`config.mk`:
```
export PLATFORM = asap7
export DESIGN_NAME = vtw_contention_log
export DESIGN_NICKNAME = d
export VERILOG_FILES = /design/src/rtl/vtw_contention_pkg.sv /design/src/rtl/vtw_event_fifo.sv /design/src/rtl/vtw_contention_log.sv
export SDC_FILE = /design/constraint.sdc
export NUM_CORES = 1
export LEC_CHECK = 0
export BUFFER_PORTS_ARGS = -buffer_cell BUFx2_ASAP7_75t_R
export CELL_PAD_IN_SITES_DETAIL_PLACEMENT = 0
export CELL_PAD_IN_SITES_GLOBAL_PLACEMENT = 1
export CORE_MARGIN = 3
export CORE_UTILIZATION = 33
export CORNER = BC
export DETAILED_ROUTE_END_ITERATION = 10
export PLACE_DENSITY = 0.69
export SETUP_SLACK_MARGIN = 30.0
export SYNTH_ARGS = -nofsm -noshare
export SYNTH_HDL_FRONTEND = slang
export SYNTH_SLANG_ARGS = --single-unit
```
`constraint.sdc`:
```
# times in ps, capacitances in fF
create_clock -name clk -period 330 [get_ports clk]
set_clock_uncertainty 10 [all_clocks]
set_input_delay 16.5 -clock clk [delete_from_list [all_inputs] [get_ports clk]]
set_output_delay 16.5 -clock clk [all_outputs]
set_load 5 [all_outputs]
```
`src/rtl/vtw_contention_pkg.sv`:
```
// vtw_contention_pkg: pin indices, FSM states and event record shared by the contention logger.
package vtw_contention_pkg;
    localparam int PIN_SCL  = 0;
    localparam int PIN_SDA  = 1;
    localparam int DROP_W   = 8;
    localparam int TS_W_MAX = 32;

    typedef enum logic {ST_IDLE, ST_CONTEND} cstate_e;

    typedef struct packed {
        logic                pin;
        logic                data;
        logic [TS_W_MAX-1:0] ts;
    } evt_t;
endpackage

```
`src/rtl/vtw_event_fifo.sv`:
```
// vtw_event_fifo: dual-push, single-pop, show-ahead FIFO; push1 is only ever used together with push0.
module vtw_event_fifo #(
    parameter int DEPTH = 8,
    parameter int W     = 18
) (
    input  logic                     clk,
    input  logic                     rst_n,
    input  logic                     push0,
    input  logic [W-1:0]             wdata0,
    input  logic                     push1,
    input  logic [W-1:0]             wdata1,
    input  logic                     pop,
    output logic                     valid,
    output logic [W-1:0]             rdata,
    output logic [$clog2(DEPTH):0]   count
);
    localparam int AW = $clog2(DEPTH);
    localparam int CW = AW + 1;

    logic [W-1:0]  mem_q [DEPTH];
    logic [AW-1:0] wp_q, wp_d, rp_q, rp_d;
    logic [CW-1:0] cnt_q, cnt_d;
    logic          do_pop;

    assign valid  = cnt_q != '0;
    assign do_pop = pop & valid;
    // Empty FIFO presents zeros so the head fields are defined in and after reset.
    assign rdata  = valid ? mem_q[rp_q] : '0;
    assign count  = cnt_q;

    always_comb begin
        wp_d  = wp_q + AW'(push0) + AW'(push1);
        rp_d  = rp_q + AW'(do_pop);
        cnt_d = cnt_q + CW'(push0) + CW'(push1) - CW'(do_pop);
    end

    always_ff @(posedge clk or negedge rst_n) begin
        if (!rst_n) begin
            wp_q  <= '0;
            rp_q  <= '0;
            cnt_q <= '0;
        end else begin
            wp_q  <= wp_d;
            rp_q  <= rp_d;
            cnt_q <= cnt_d;
        end
    end

    always_ff @(posedge clk) begin
        if (push0) mem_q[wp_q] <= wdata0;
        if (push1) mem_q[wp_q + AW'(1)] <= wdata1;
    end
endmodule

```
`src/rtl/vtw_contention_log.sv`:
```
// vtw_contention_log: logs the start of each I2C SCL/SDA drive contention episode with a timestamp.
// Define VTW_OE_CONTENTION_MONITOR_EN to detect contention as drv_en & oe instead of drv_en & pin!=drv_data.
module vtw_contention_log
    import vtw_contention_pkg::*;
#(
    parameter int DEPTH = 8,
    parameter int TS_W  = 16
) (
    input  logic              clk,
    input  logic              rst_n,
    input  logic              scl_drv_en,
    input  logic              scl_drv_data,
    input  logic              scl_pin,
    input  logic              scl_oe,
    input  logic              sda_drv_en,
    input  logic              sda_drv_data,
    input  logic              sda_pin,
    input  logic              sda_oe,
    input  logic              clr,
    output logic              evt_valid,
    input  logic              evt_ready,
    output logic              evt_pin,
    output logic              evt_data,
    output logic [TS_W-1:0]   evt_ts,
    output logic              ovf,
    output logic [DROP_W-1:0] drop_cnt
);
    localparam int W  = TS_W + 2;
    localparam int CW = $clog2(DEPTH) + 1;

    logic [1:0]        drv_en, drv_data, pin_v, oe, cond, det;
    cstate_e           st_q [2];
    cstate_e           st_d [2];
    logic [TS_W-1:0]   ts_q, ts_d;
    logic              ovf_q, ovf_d;
    logic [DROP_W-1:0] drop_q, drop_d;
    logic [DROP_W:0]   drop_sum;
    logic [1:0]        n_drop;
    logic              push0, push1;
    logic [W-1:0]      wdata0, wdata1, rdata;
    logic [CW-1:0]     fifo_cnt;

    assign drv_en   = {sda_drv_en, scl_drv_en};
    assign drv_data = {sda_drv_data, scl_drv_data};
    assign pin_v    = {sda_pin, scl_pin};
    assign oe       = {sda_oe, scl_oe};

`ifdef VTW_OE_CONTENTION_MONITOR_EN
    logic unused_pin;
    assign cond       = drv_en & oe;
    assign unused_pin = ^pin_v;
`else
    logic unused_oe;
    assign cond      = drv_en & (pin_v ^ drv_data);
    assign unused_oe = ^oe;
`endif

    always_ff @(posedge clk or negedge rst_n) begin
        if (!rst_n) st_q <= '{ST_IDLE, ST_IDLE};
        else        st_q <= st_d;
    end

    always_comb begin
        for (int p = 0; p < 2; p++) begin
            st_d[p] = cond[p] ? ST_CONTEND : ST_IDLE;
            det[p]  = cond[p] && (st_q[p] == ST_IDLE);
        end
    end

    // Space is judged on start-of-cycle occupancy; SCL always takes the first slot.
    always_comb begin
        push0    = (|det) && (fifo_cnt < CW'(DEPTH));
        push1    = (&det) && (fifo_cnt <= CW'(DEPTH - 2));
        wdata0   = det[PIN_SCL] ? {1'(PIN_SCL), scl_drv_data, ts_q} : {1'(PIN_SDA), sda_drv_data, ts_q};
        wdata1   = {1'(PIN_SDA), sda_drv_data, ts_q};
        n_drop   = 2'(det[0]) + 2'(det[1]) - 2'(push0) - 2'(push1);
        drop_sum = {1'b0, drop_q} + (DROP_W + 1)'(n_drop);
        ts_d     = clr ? '0 : ts_q + TS_W'(1);
        ovf_d    = clr ? 1'b0 : ovf_q | (n_drop != 2'd0);
        drop_d   = clr ? '0 : drop_sum[DROP_W] ? '1 : drop_sum[DROP_W-1:0];
    end

    always_ff @(posedge clk or negedge rst_n) begin
        if (!rst_n) begin
            ts_q   <= '0;
            ovf_q  <= 1'b0;
            drop_q <= '0;
        end else begin
            ts_q   <= ts_d;
            ovf_q  <= ovf_d;
            drop_q <= drop_d;
        end
    end

    vtw_event_fifo #(.DEPTH(DEPTH), .W(W)) u_fifo (
        .clk    (clk),
        .rst_n  (rst_n),
        .push0  (push0),
        .wdata0 (wdata0),
        .push1  (push1),
        .wdata1 (wdata1),
        .pop    (evt_ready),
        .valid  (evt_valid),
        .rdata  (rdata),
        .count  (fifo_cnt)
    );

    assign evt_pin  = rdata[W-1];
    assign evt_data = rdata[W-2];
    assign evt_ts   = rdata[TS_W-1:0];
    assign ovf      = ovf_q;
    assign drop_cnt = drop_q;
endmodule
```
==> summary by stage, run 1 <==
Final layout
The area taken by flip-flops and latches is 56.0 µm². The post-synthesis to final-layout area growth is 11.5%. The post-route standard cell area excluding fillers is 149 µm².

The multi-input combinational cells in the finished layout cover a total of 66.0 µm². The antenna diode count is 0. The post-route netlist has 32.3% of its cells at a drive strength greater than 1.

The final instance count without filler cells is 1249. The filler cells instantiated in the layout total 1884. After the last flow step, the layout net total stands at 1105.

Power
The worst vdd rail ir drop is 9.73 mV. The total power is 0.00494 W. The power per standard cell area is 33200 nW/µm². The analysis attributes to cell leakage a power of 88.0 nW.

Place
The placed instances occupy a cell area of 138 µm². Once detailed placement completed, the half-perimeter wirelength came to 1810 µm. Including well taps, the total number of placed cells is 1176. In this run the tool buffered the top-level ports with 37 buffer cells.

Timing analysis after detailed placement gives a worst setup slack of 55.4 ps. The routability congestion estimate from global placement is 0.535.

Detailed routing
The length of the first detailed-routing pass in iterations is 4. For this block, the routed nets add up to 3030 µm of wire. The post-route M2 wirelength is 1330 µm. The average wire per standard cell is 2.42 µm.

The sum of M4 wire segment lengths after detailed routing is 252 µm. The detail route stage leaves a number of antenna-violating nets equal to 0. The routed via count is 9200.

For this run, design rule violations remaining after detail routing come to 0. The wire length on M3 is 1410 µm. In the routed layout, each cell is associated on average with a via count of 7.37. The first routing iteration left 185 violations. The top metal layer carrying routed signals is M5.

Yosys
The post-synthesis cell type with the largest combined area is DFFHQNx1_ASAP7_75t_R. A synthesized cell averages 0.131 µm². Sequential cells were found to cover 42.0% of the synthesized design area. The cell count after synthesis is 1016.

The most instantiated flip-flop cell in the synthesis netlist is DFFHQNx1_ASAP7_75t_R. Yosys attributes the largest share of cell area to DFFHQNx1_ASAP7_75t_R 31%, DFFASRHQNx1_ASAP7_75t_R 11%, AOI21x1_ASAP7_75t_R 9.3%. The total of flip-flops plus latches after synthesis is 181. For this run, the number of Yosys warnings is 1. The unique cell type count in the Yosys netlist is 37.

The area share of the largest cell type after synthesis is 31.4%. After synthesis, the share of flip-flops with an asynchronous set or reset is 20.4%. The post-synthesis instance area is 134 µm².

Status
The flow ran to the end, and the final reports show no timing, DRC or antenna violations.

Setup path
The worst setup path category is reg -> out. The kind of cell adding the most delay to the critical path is compound AO/OA/AOI/OAI gates. In this design, the stage delay of the slowest critical-path cell is 46 ps.

The cell that appears most often on the critical path is OA211x2_ASAP7_75t_R. Data arrives at the worst endpoint at 266 ps. The number of buffers and inverters on the critical path is 3. The endpoint required time on the critical path is 304 ps. STA classifies the critical path startpoint as a flop. The slowest stage of the critical path belongs to the cell DFFASRHQNx1_ASAP7_75t_R. The critical path goes through BUFx6f > BUFx16f > OA211x2 > OR3x1 > OA211x2 > BUFx2. The element type at the critical path end is an output port. Along the worst path, the maximum fanout reaches 23.

STA
Adding up every negative setup slack in the final design gives 0 ps. Setup violations remaining at the end of the flow were counted as 0. Static timing analysis puts the maximum clock frequency at 3420 MHz. The clock period could shrink to 293 ps. The period utilization is 88.7%.

Setup repair after global routing left no endpoint under its margin. The final count of hold timing violations is 0. For the pin with the worst max-slew slack, the measured transition is 131 ps.

The number of max-slew violations in the final report is 0. The worst slew slack as a fraction of its limit is 59.0%. Setup slack on the critical path of the routed design comes to 37.3 ps.

Clock network
Clock tree synthesis inserted a total of 17 buffers. The H-tree generated during clock tree synthesis spans 4 levels. Clock tree synthesis selected as its root buffer the cell BUFx4_ASAP7_75t_R. The clock-pin slew on the worst setup and hold paths is 16 ps. Clock latency on the worst-skew pair, taken at its later pin, is 65 ps. The number of buffers on the longest clock path is 2. TritonCTS built the clock tree. The sink count of the clock tree is 181.

Global routing
The wire length of the first global-routing pass is 4420 µm. Global routing used 5.14% of the available tracks. The number of global-route vias before repair is 8088.

For this run the aggregate overflow at the end of global routing stands at 0. The maximum number of pins on one net before global-route repair is 92.

Die
The placement row count is 73. After floorplanning, the core was sized to cover 396 µm². The initial standard-cell utilization of the core is 33.7%.

During I/O placement, the number of pins put on the boundary was 40. The area of the die is 682 µm². The die is 26.1 µm tall. The x dimension of the die is 26.1 µm.

Min path
In this run the worst hold path is classified as in -> reg.

Run
The max-capacitance violation count is 0.
[placed cells by master (no fill, tap or decap), types with 5 or more instances in the layout]
cell type                instances
BUFx2_ASAP7_75t_R               66
OR2x2_ASAP7_75t_R                6
OA211x2_ASAP7_75t_R             72
AND3x1_ASAP7_75t_R              74
XNOR2x2_ASAP7_75t_R             12
XOR2x2_ASAP7_75t_R               8
OR4x1_ASAP7_75t_R               10
AOI21x1_ASAP7_75t_R            107
DFFHQNx1_ASAP7_75t_R           144
NOR2x1_ASAP7_75t_R              24
AND2x2_ASAP7_75t_R              75
TIEHIx1_ASAP7_75t_R             37
NAND2x1_ASAP7_75t_R            102
DFFASRHQNx1_ASAP7_75t_R         37
BUFx10_ASAP7_75t_R              16
OAI21x1_ASAP7_75t_R              9
AO21x1_ASAP7_75t_R              50
OA21x2_ASAP7_75t_R              36
BUFx6f_ASAP7_75t_R               6
BUFx3_ASAP7_75t_R               27
AO32x1_ASAP7_75t_R               5
INVx1_ASAP7_75t_R              101
OR3x1_ASAP7_75t_R               33
[logic make-up after synthesis]
group | after synthesis | synth area share [%]
fa+ha+maj | 3 | 0.459
compound gates | 291 | 24.3
simple gates | 332 | 22.3
flops | 181 | 42.0
other cells | 1 | 0.0328
xor+xnor | 20 | 2.40
buf+inv | 188 | 8.59
[final timing paths]
path,depth (start not counted),slack (ps),to,from
max,6,37,evt_ts[7],u_fifo.rp_q[1]$_DFF_PN0_
min,5,4,st_q[1]$_DFF_PN0_,scl_pin
max reg2reg,6,53,u_fifo.mem_q[1][17]$_SDFFE_PP1P_,u_fifo.count[2]$_DFF_PN0_
min reg2reg,1,25,u_fifo.mem_q[7][17]$_SDFFE_PP1P_,u_fifo.mem_q[7][17]$_SDFFE_PP1P_
max in group asynchronous,5,270,ts_q[11]$_DFF_PN0_,rst_n
min in group asynchronous,5,11,u_fifo.count[1]$_DFF_PN0_,rst_n
[through the flow]
stage / hold slack, ps / utilization (%)
finish: 4.23 / 37.6
floorplan: -10.4 / -
detailed placement: 23.1 / 34.8
global placement: 23.3 / 34.8
CTS: 1.08 / 37.3
global route: 0.878 / 37.6
[synth_stat cells, drive strengths merged, types with 2 or more instances]
cell,instances
OA21,36
OA211,72
AND2,76
OR4,10
AO22,2
INV,103
AO21,50
AOI21,107
XNOR2,12
NAND2,105
DFFHQN,144
OR2,6
AND3,75
OR3,33
AO32,5
XOR2,8
FA,3
OAI21,9
DFFASRHQN,37
AO33,2
BUF,85
AOI22,4
NOR2,24
[cell type report]
type / count / share of cell area (%)
clock buffer: 24 / 3.57
clock inverter: 8 / 1.10
inverter: 103 / 3.06
multi-input combinational: 646 / 44.3
sequential: 181 / 37.6
tap: 146 / 2.86
tie: 37 / 1.09
timing repair buffer: 104 / 6.38
[tightest hold or removal path: stages]
cell and delay [ps]:
BUFx2_ASAP7_75t_R 10, BUFx2_ASAP7_75t_R 14, XOR2x2_ASAP7_75t_R 24, AND2x2_ASAP7_75t_R 16, BUFx2_ASAP7_75t_R 12
[registers in the layout, summed over array words and instances (netlist names)]
name,cells
u_fifo.mem_q,144
ts_q,16
drop_cnt,8
u_fifo.count,4
u_fifo.rp_q,3
u_fifo.wp_q,3
st_q,2
ovf,1
[metal layers]
| metal | track usage (%) | vias to the layer above |
|---|---|---|
| M4 | 1.71 | 43 |
| M7 | 0 | - |
| M6 | 0 | 0 |
| M3 | 9.80 | 397 |
| M5 | 0.849 | 0 |
| M1 | - | 3501 |
| M2 | 12.6 | 5259 |
[where the power goes]
part	total, W	leakage, nW	switching [W]	internal (W)
clock	0.000825	5.79	0.000348	0.000477
combinational	0.00238	56.8	0.00122	0.00115
sequential	0.00174	25.4	0.000265	0.00147
[repair_timing]
action | in CTS | in global routing
pin swaps | 1 | 20
hold endpoints to repair | 59 | 1
resized for setup | 10 | 10
gates cloned | 1 | 3
endpoints found under the setup margin | 18 | 18
setup buffers | 3 | 3
hold buffers | 30 | 1
(Power assumes the default switching activity.)
==> inputs of run 2 (changes only) <==
clock period = 350 ps   (was 330 ps; I/O delays follow)
==> summary by stage, run 2 (synthesized netlist as in run 1, its figures left out) <==
Status
The run finished, with violations left. The checks that failed: negative hold slack, negative setup slack.

STA
The summed negative setup slack over all endpoints is -27.3 ps. The fmax is 2790 MHz. The slew at the pin with the worst max-slew slack is 213 ps. The final worst slack is -8.61 ps. On the final layout, the worst hold slack is -1.26 ps. For the finished layout, the period the worst path requires is 359 ps.

The number of max-slew violations in the final report is 0. The worst path uses 102% of the clock period. The final count of hold timing violations is 1. The worst slew slack as a fraction of its limit is 33.5%. The setup violation total in the final timing report is 6.

Setup path
Data on the critical path arrives at its endpoint at 331 ps. The highest-delay cell along the critical path is DFFASRHQNx1_ASAP7_75t_R. The worst setup path category is reg -> out.

The critical path's most frequent cell is OA211x2_ASAP7_75t_R. The element type at the critical path end is an output port. The type of element launching the critical path is a flop. The signal on the critical path passes through BUFx16f > OA211x2 > OR3x1 > OA211x2 > BUFx2. The largest fanout on the critical path is 91. The worst-case register-to-register setup slack is 71 ps. The kind of cell adding the most delay to the critical path is compound AO/OA/AOI/OAI gates. The largest single stage delay on the critical path is 53 ps.

The number of buffers and inverters on the critical path is 2. Data on the critical path is required at its endpoint by 323 ps.

Place
Detailed placement finished with a half-perimeter wire length of 1770 µm. The placed standard-cell area is 137 µm². The number of I/O port buffers is 37.

The routability congestion estimate from global placement is 0.531. The number of cells after detailed placement is 1171.

Clock network
The number of buffers added by the clock tree synthesis step is 17. The depth of the CTS H-tree is 4. Clock-pin slew was measured on the worst setup and hold paths at 14 ps. The tree built by TritonCTS fans out to 181 sinks. TritonCTS built the clock tree.

In this run the deepest clock path goes through 2 buffers. The source-to-sink clock delay at the later pin of the worst-skew pair is 65 ps. The tree is rooted in a BUFx4_ASAP7_75t_R.

Detailed routing
The number of nets still failing antenna checks after routing is 0. The routed layout has 8905 vias. Using the TritonRoute via totals, the vias-per-cell ratio works out to 7.18. The wire length on M3 is 1410 µm.

The total wirelength of the detailed-routed design is 2980 µm. After detailed routing, the number of remaining DRC violations is 0. The average wire per standard cell is 2.40 µm. Before antenna repair, the detailed router went through 3 iterations.

The first routing iteration left 160 violations. The sum of M4 wire segment lengths after detailed routing is 254 µm. In the final routing, the length of wire on M2 measures 1290 µm.

Min path
The class of the tightest hold or removal check is in -> async.

Die
The height of the die is 26.1 µm. The die covers 682 µm². For this design the top-level I/O count stands at 40.

For this configuration, the core starts out at a cell density of 33.7%. The floorplan step set the die width to 26.1 µm. The placement row count is 73. The placeable core area is 396 µm².

Global routing
Across every metal layer, demand over resource in global routing totals 5.20%. The remaining global-route overflow is 0. The maximum number of pins on one net before global-route repair is 92.

The first global-routing pass estimated 4450 µm of wire. The number of global-route vias before repair is 8013.

Final layout
The final instance count without filler cells is 1241. Cells fill 36.9% of the core in the end. From synthesis to final layout, the design area changed by 9.43%. Counting flops per register, the top entry is u_fifo.mem_q. The net count of the finished layout is 1097. The number of flip-flops under the largest register name is 144.

Counting the fill cells in the layout gives 1874. The library cells used most frequently in the layout, excluding fill and tap cells, are 144 x DFFHQNx1_ASAP7_75t_R, 107 x AOI21x1_ASAP7_75t_R, 102 x NAND2x1_ASAP7_75t_R. In the final layout, the share of cells above drive strength 1 is 31.8%.

The post-route standard cell area excluding fillers is 146 µm². The leading cell type in the layout, fill and taps excluded is DFFHQNx1_ASAP7_75t_R. The antenna diode count is 0.

Power
The leakage power summed over all cells is 84.8 nW. The worst-case IR drop observed on VDD is 8.95 mV. Dividing total power by cell area gives a power density of 30700 nW/µm².

Run
Across the run, the number of max-cap violations was 0.
==> run 2: changes by cell type in the layout (fill, tap and decap cells not counted), moves of 2 or more <==
cell / change
BUFx12f_ASAP7_75t_R: -2
INVx4_ASAP7_75t_R: +4
CKINVDCx5p33_ASAP7_75t_R: -2
BUFx3_ASAP7_75t_R: -5
BUFx6f_ASAP7_75t_R: -5
BUFx2_ASAP7_75t_R: +4
BUFx24_ASAP7_75t_R: -3
==> run 2: worst min-delay path: stages <==
cell	delay, ps
BUFx2_ASAP7_75t_R	10
BUFx2_ASAP7_75t_R	11
BUFx2_ASAP7_75t_R	12
BUFx2_ASAP7_75t_R	51
==> run 2: final timing paths <==
kind                                                   from                          endpoint  cells past startpoint
max in group asynchronous                             rst_n          u_fifo.rp_q[2]$_DFF_PN0_                      4
hold / removal                                        rst_n                 st_q[1]$_DFF_PN0_                      4
hold reg to reg            u_fifo.mem_q[7][17]$_SDFFE_PP1P_  u_fifo.mem_q[7][17]$_SDFFE_PP1P_                      1
setup reg to reg                  u_fifo.count[2]$_DFF_PN0_     u_fifo.mem_q[0][11]$_DFFE_PP_                      7
setup / recovery                   u_fifo.rp_q[0]$_DFF_PN0_                         evt_ts[3]                      5
min in group clk                               sda_drv_data     u_fifo.mem_q[4][16]$_DFFE_PP_                      5
==> run 2: what timing repair did <==
action | CTS | global route
endpoints found under the setup margin | 0 | 18
endpoints found under the hold margin | 58 | 0
hold buffers | 32 | 0
gates resized for setup | 0 | 10
setup buffers | 0 | 4
==> run 2: metrics by stage <==
| step | total power [W] | worst slack, ps |
|---|---|---|
| finish | 0.00449 | -8.61 |
| global route | 0.00465 | -11.6 |
| CTS | 0.00447 | 32.9 |
| detailed placement | 0.00381 | 71.1 |
| global placement | 0.00380 | 69.7 |
| floorplan | 0.00351 | 106 |
==> run 2: routing by layer <==
metal	vias to the layer above	track usage [%]	part of all wire, %
M4	27	1.83	8.5
M5	0	0.872	0.94
M7	-	0	0
M3	362	10.2	47
M6	0	0	0
M2	5031	12.3	43
M1	3485	-	-
==> run 2: final cells by class <==
class / instances / area (µm²) / share of cell area, %
Tap cell: 146 / 4.26 / 2.91
Multi-Input combinational cell: 646 / 66.0 / 45.2
Tie cell: 37 / 1.62 / 1.11
Sequential cell: 181 / 56.0 / 38.3
Timing Repair Buffer: 96 / 8.09 / 5.54
Clock inverter: 12 / 1.76 / 1.21
Clock buffer: 20 / 3.85 / 2.63
Inverter: 103 / 4.53 / 3.10
==> run 2: report_power, final <==
part	total (W)	switching [W]	leakage, nW	internal, W
sequential	0.00165	0.000260	25.4	0.00139
clock	0.000658	0.000329	4.51	0.000329
combinational	0.00218	0.00112	54.9	0.00105
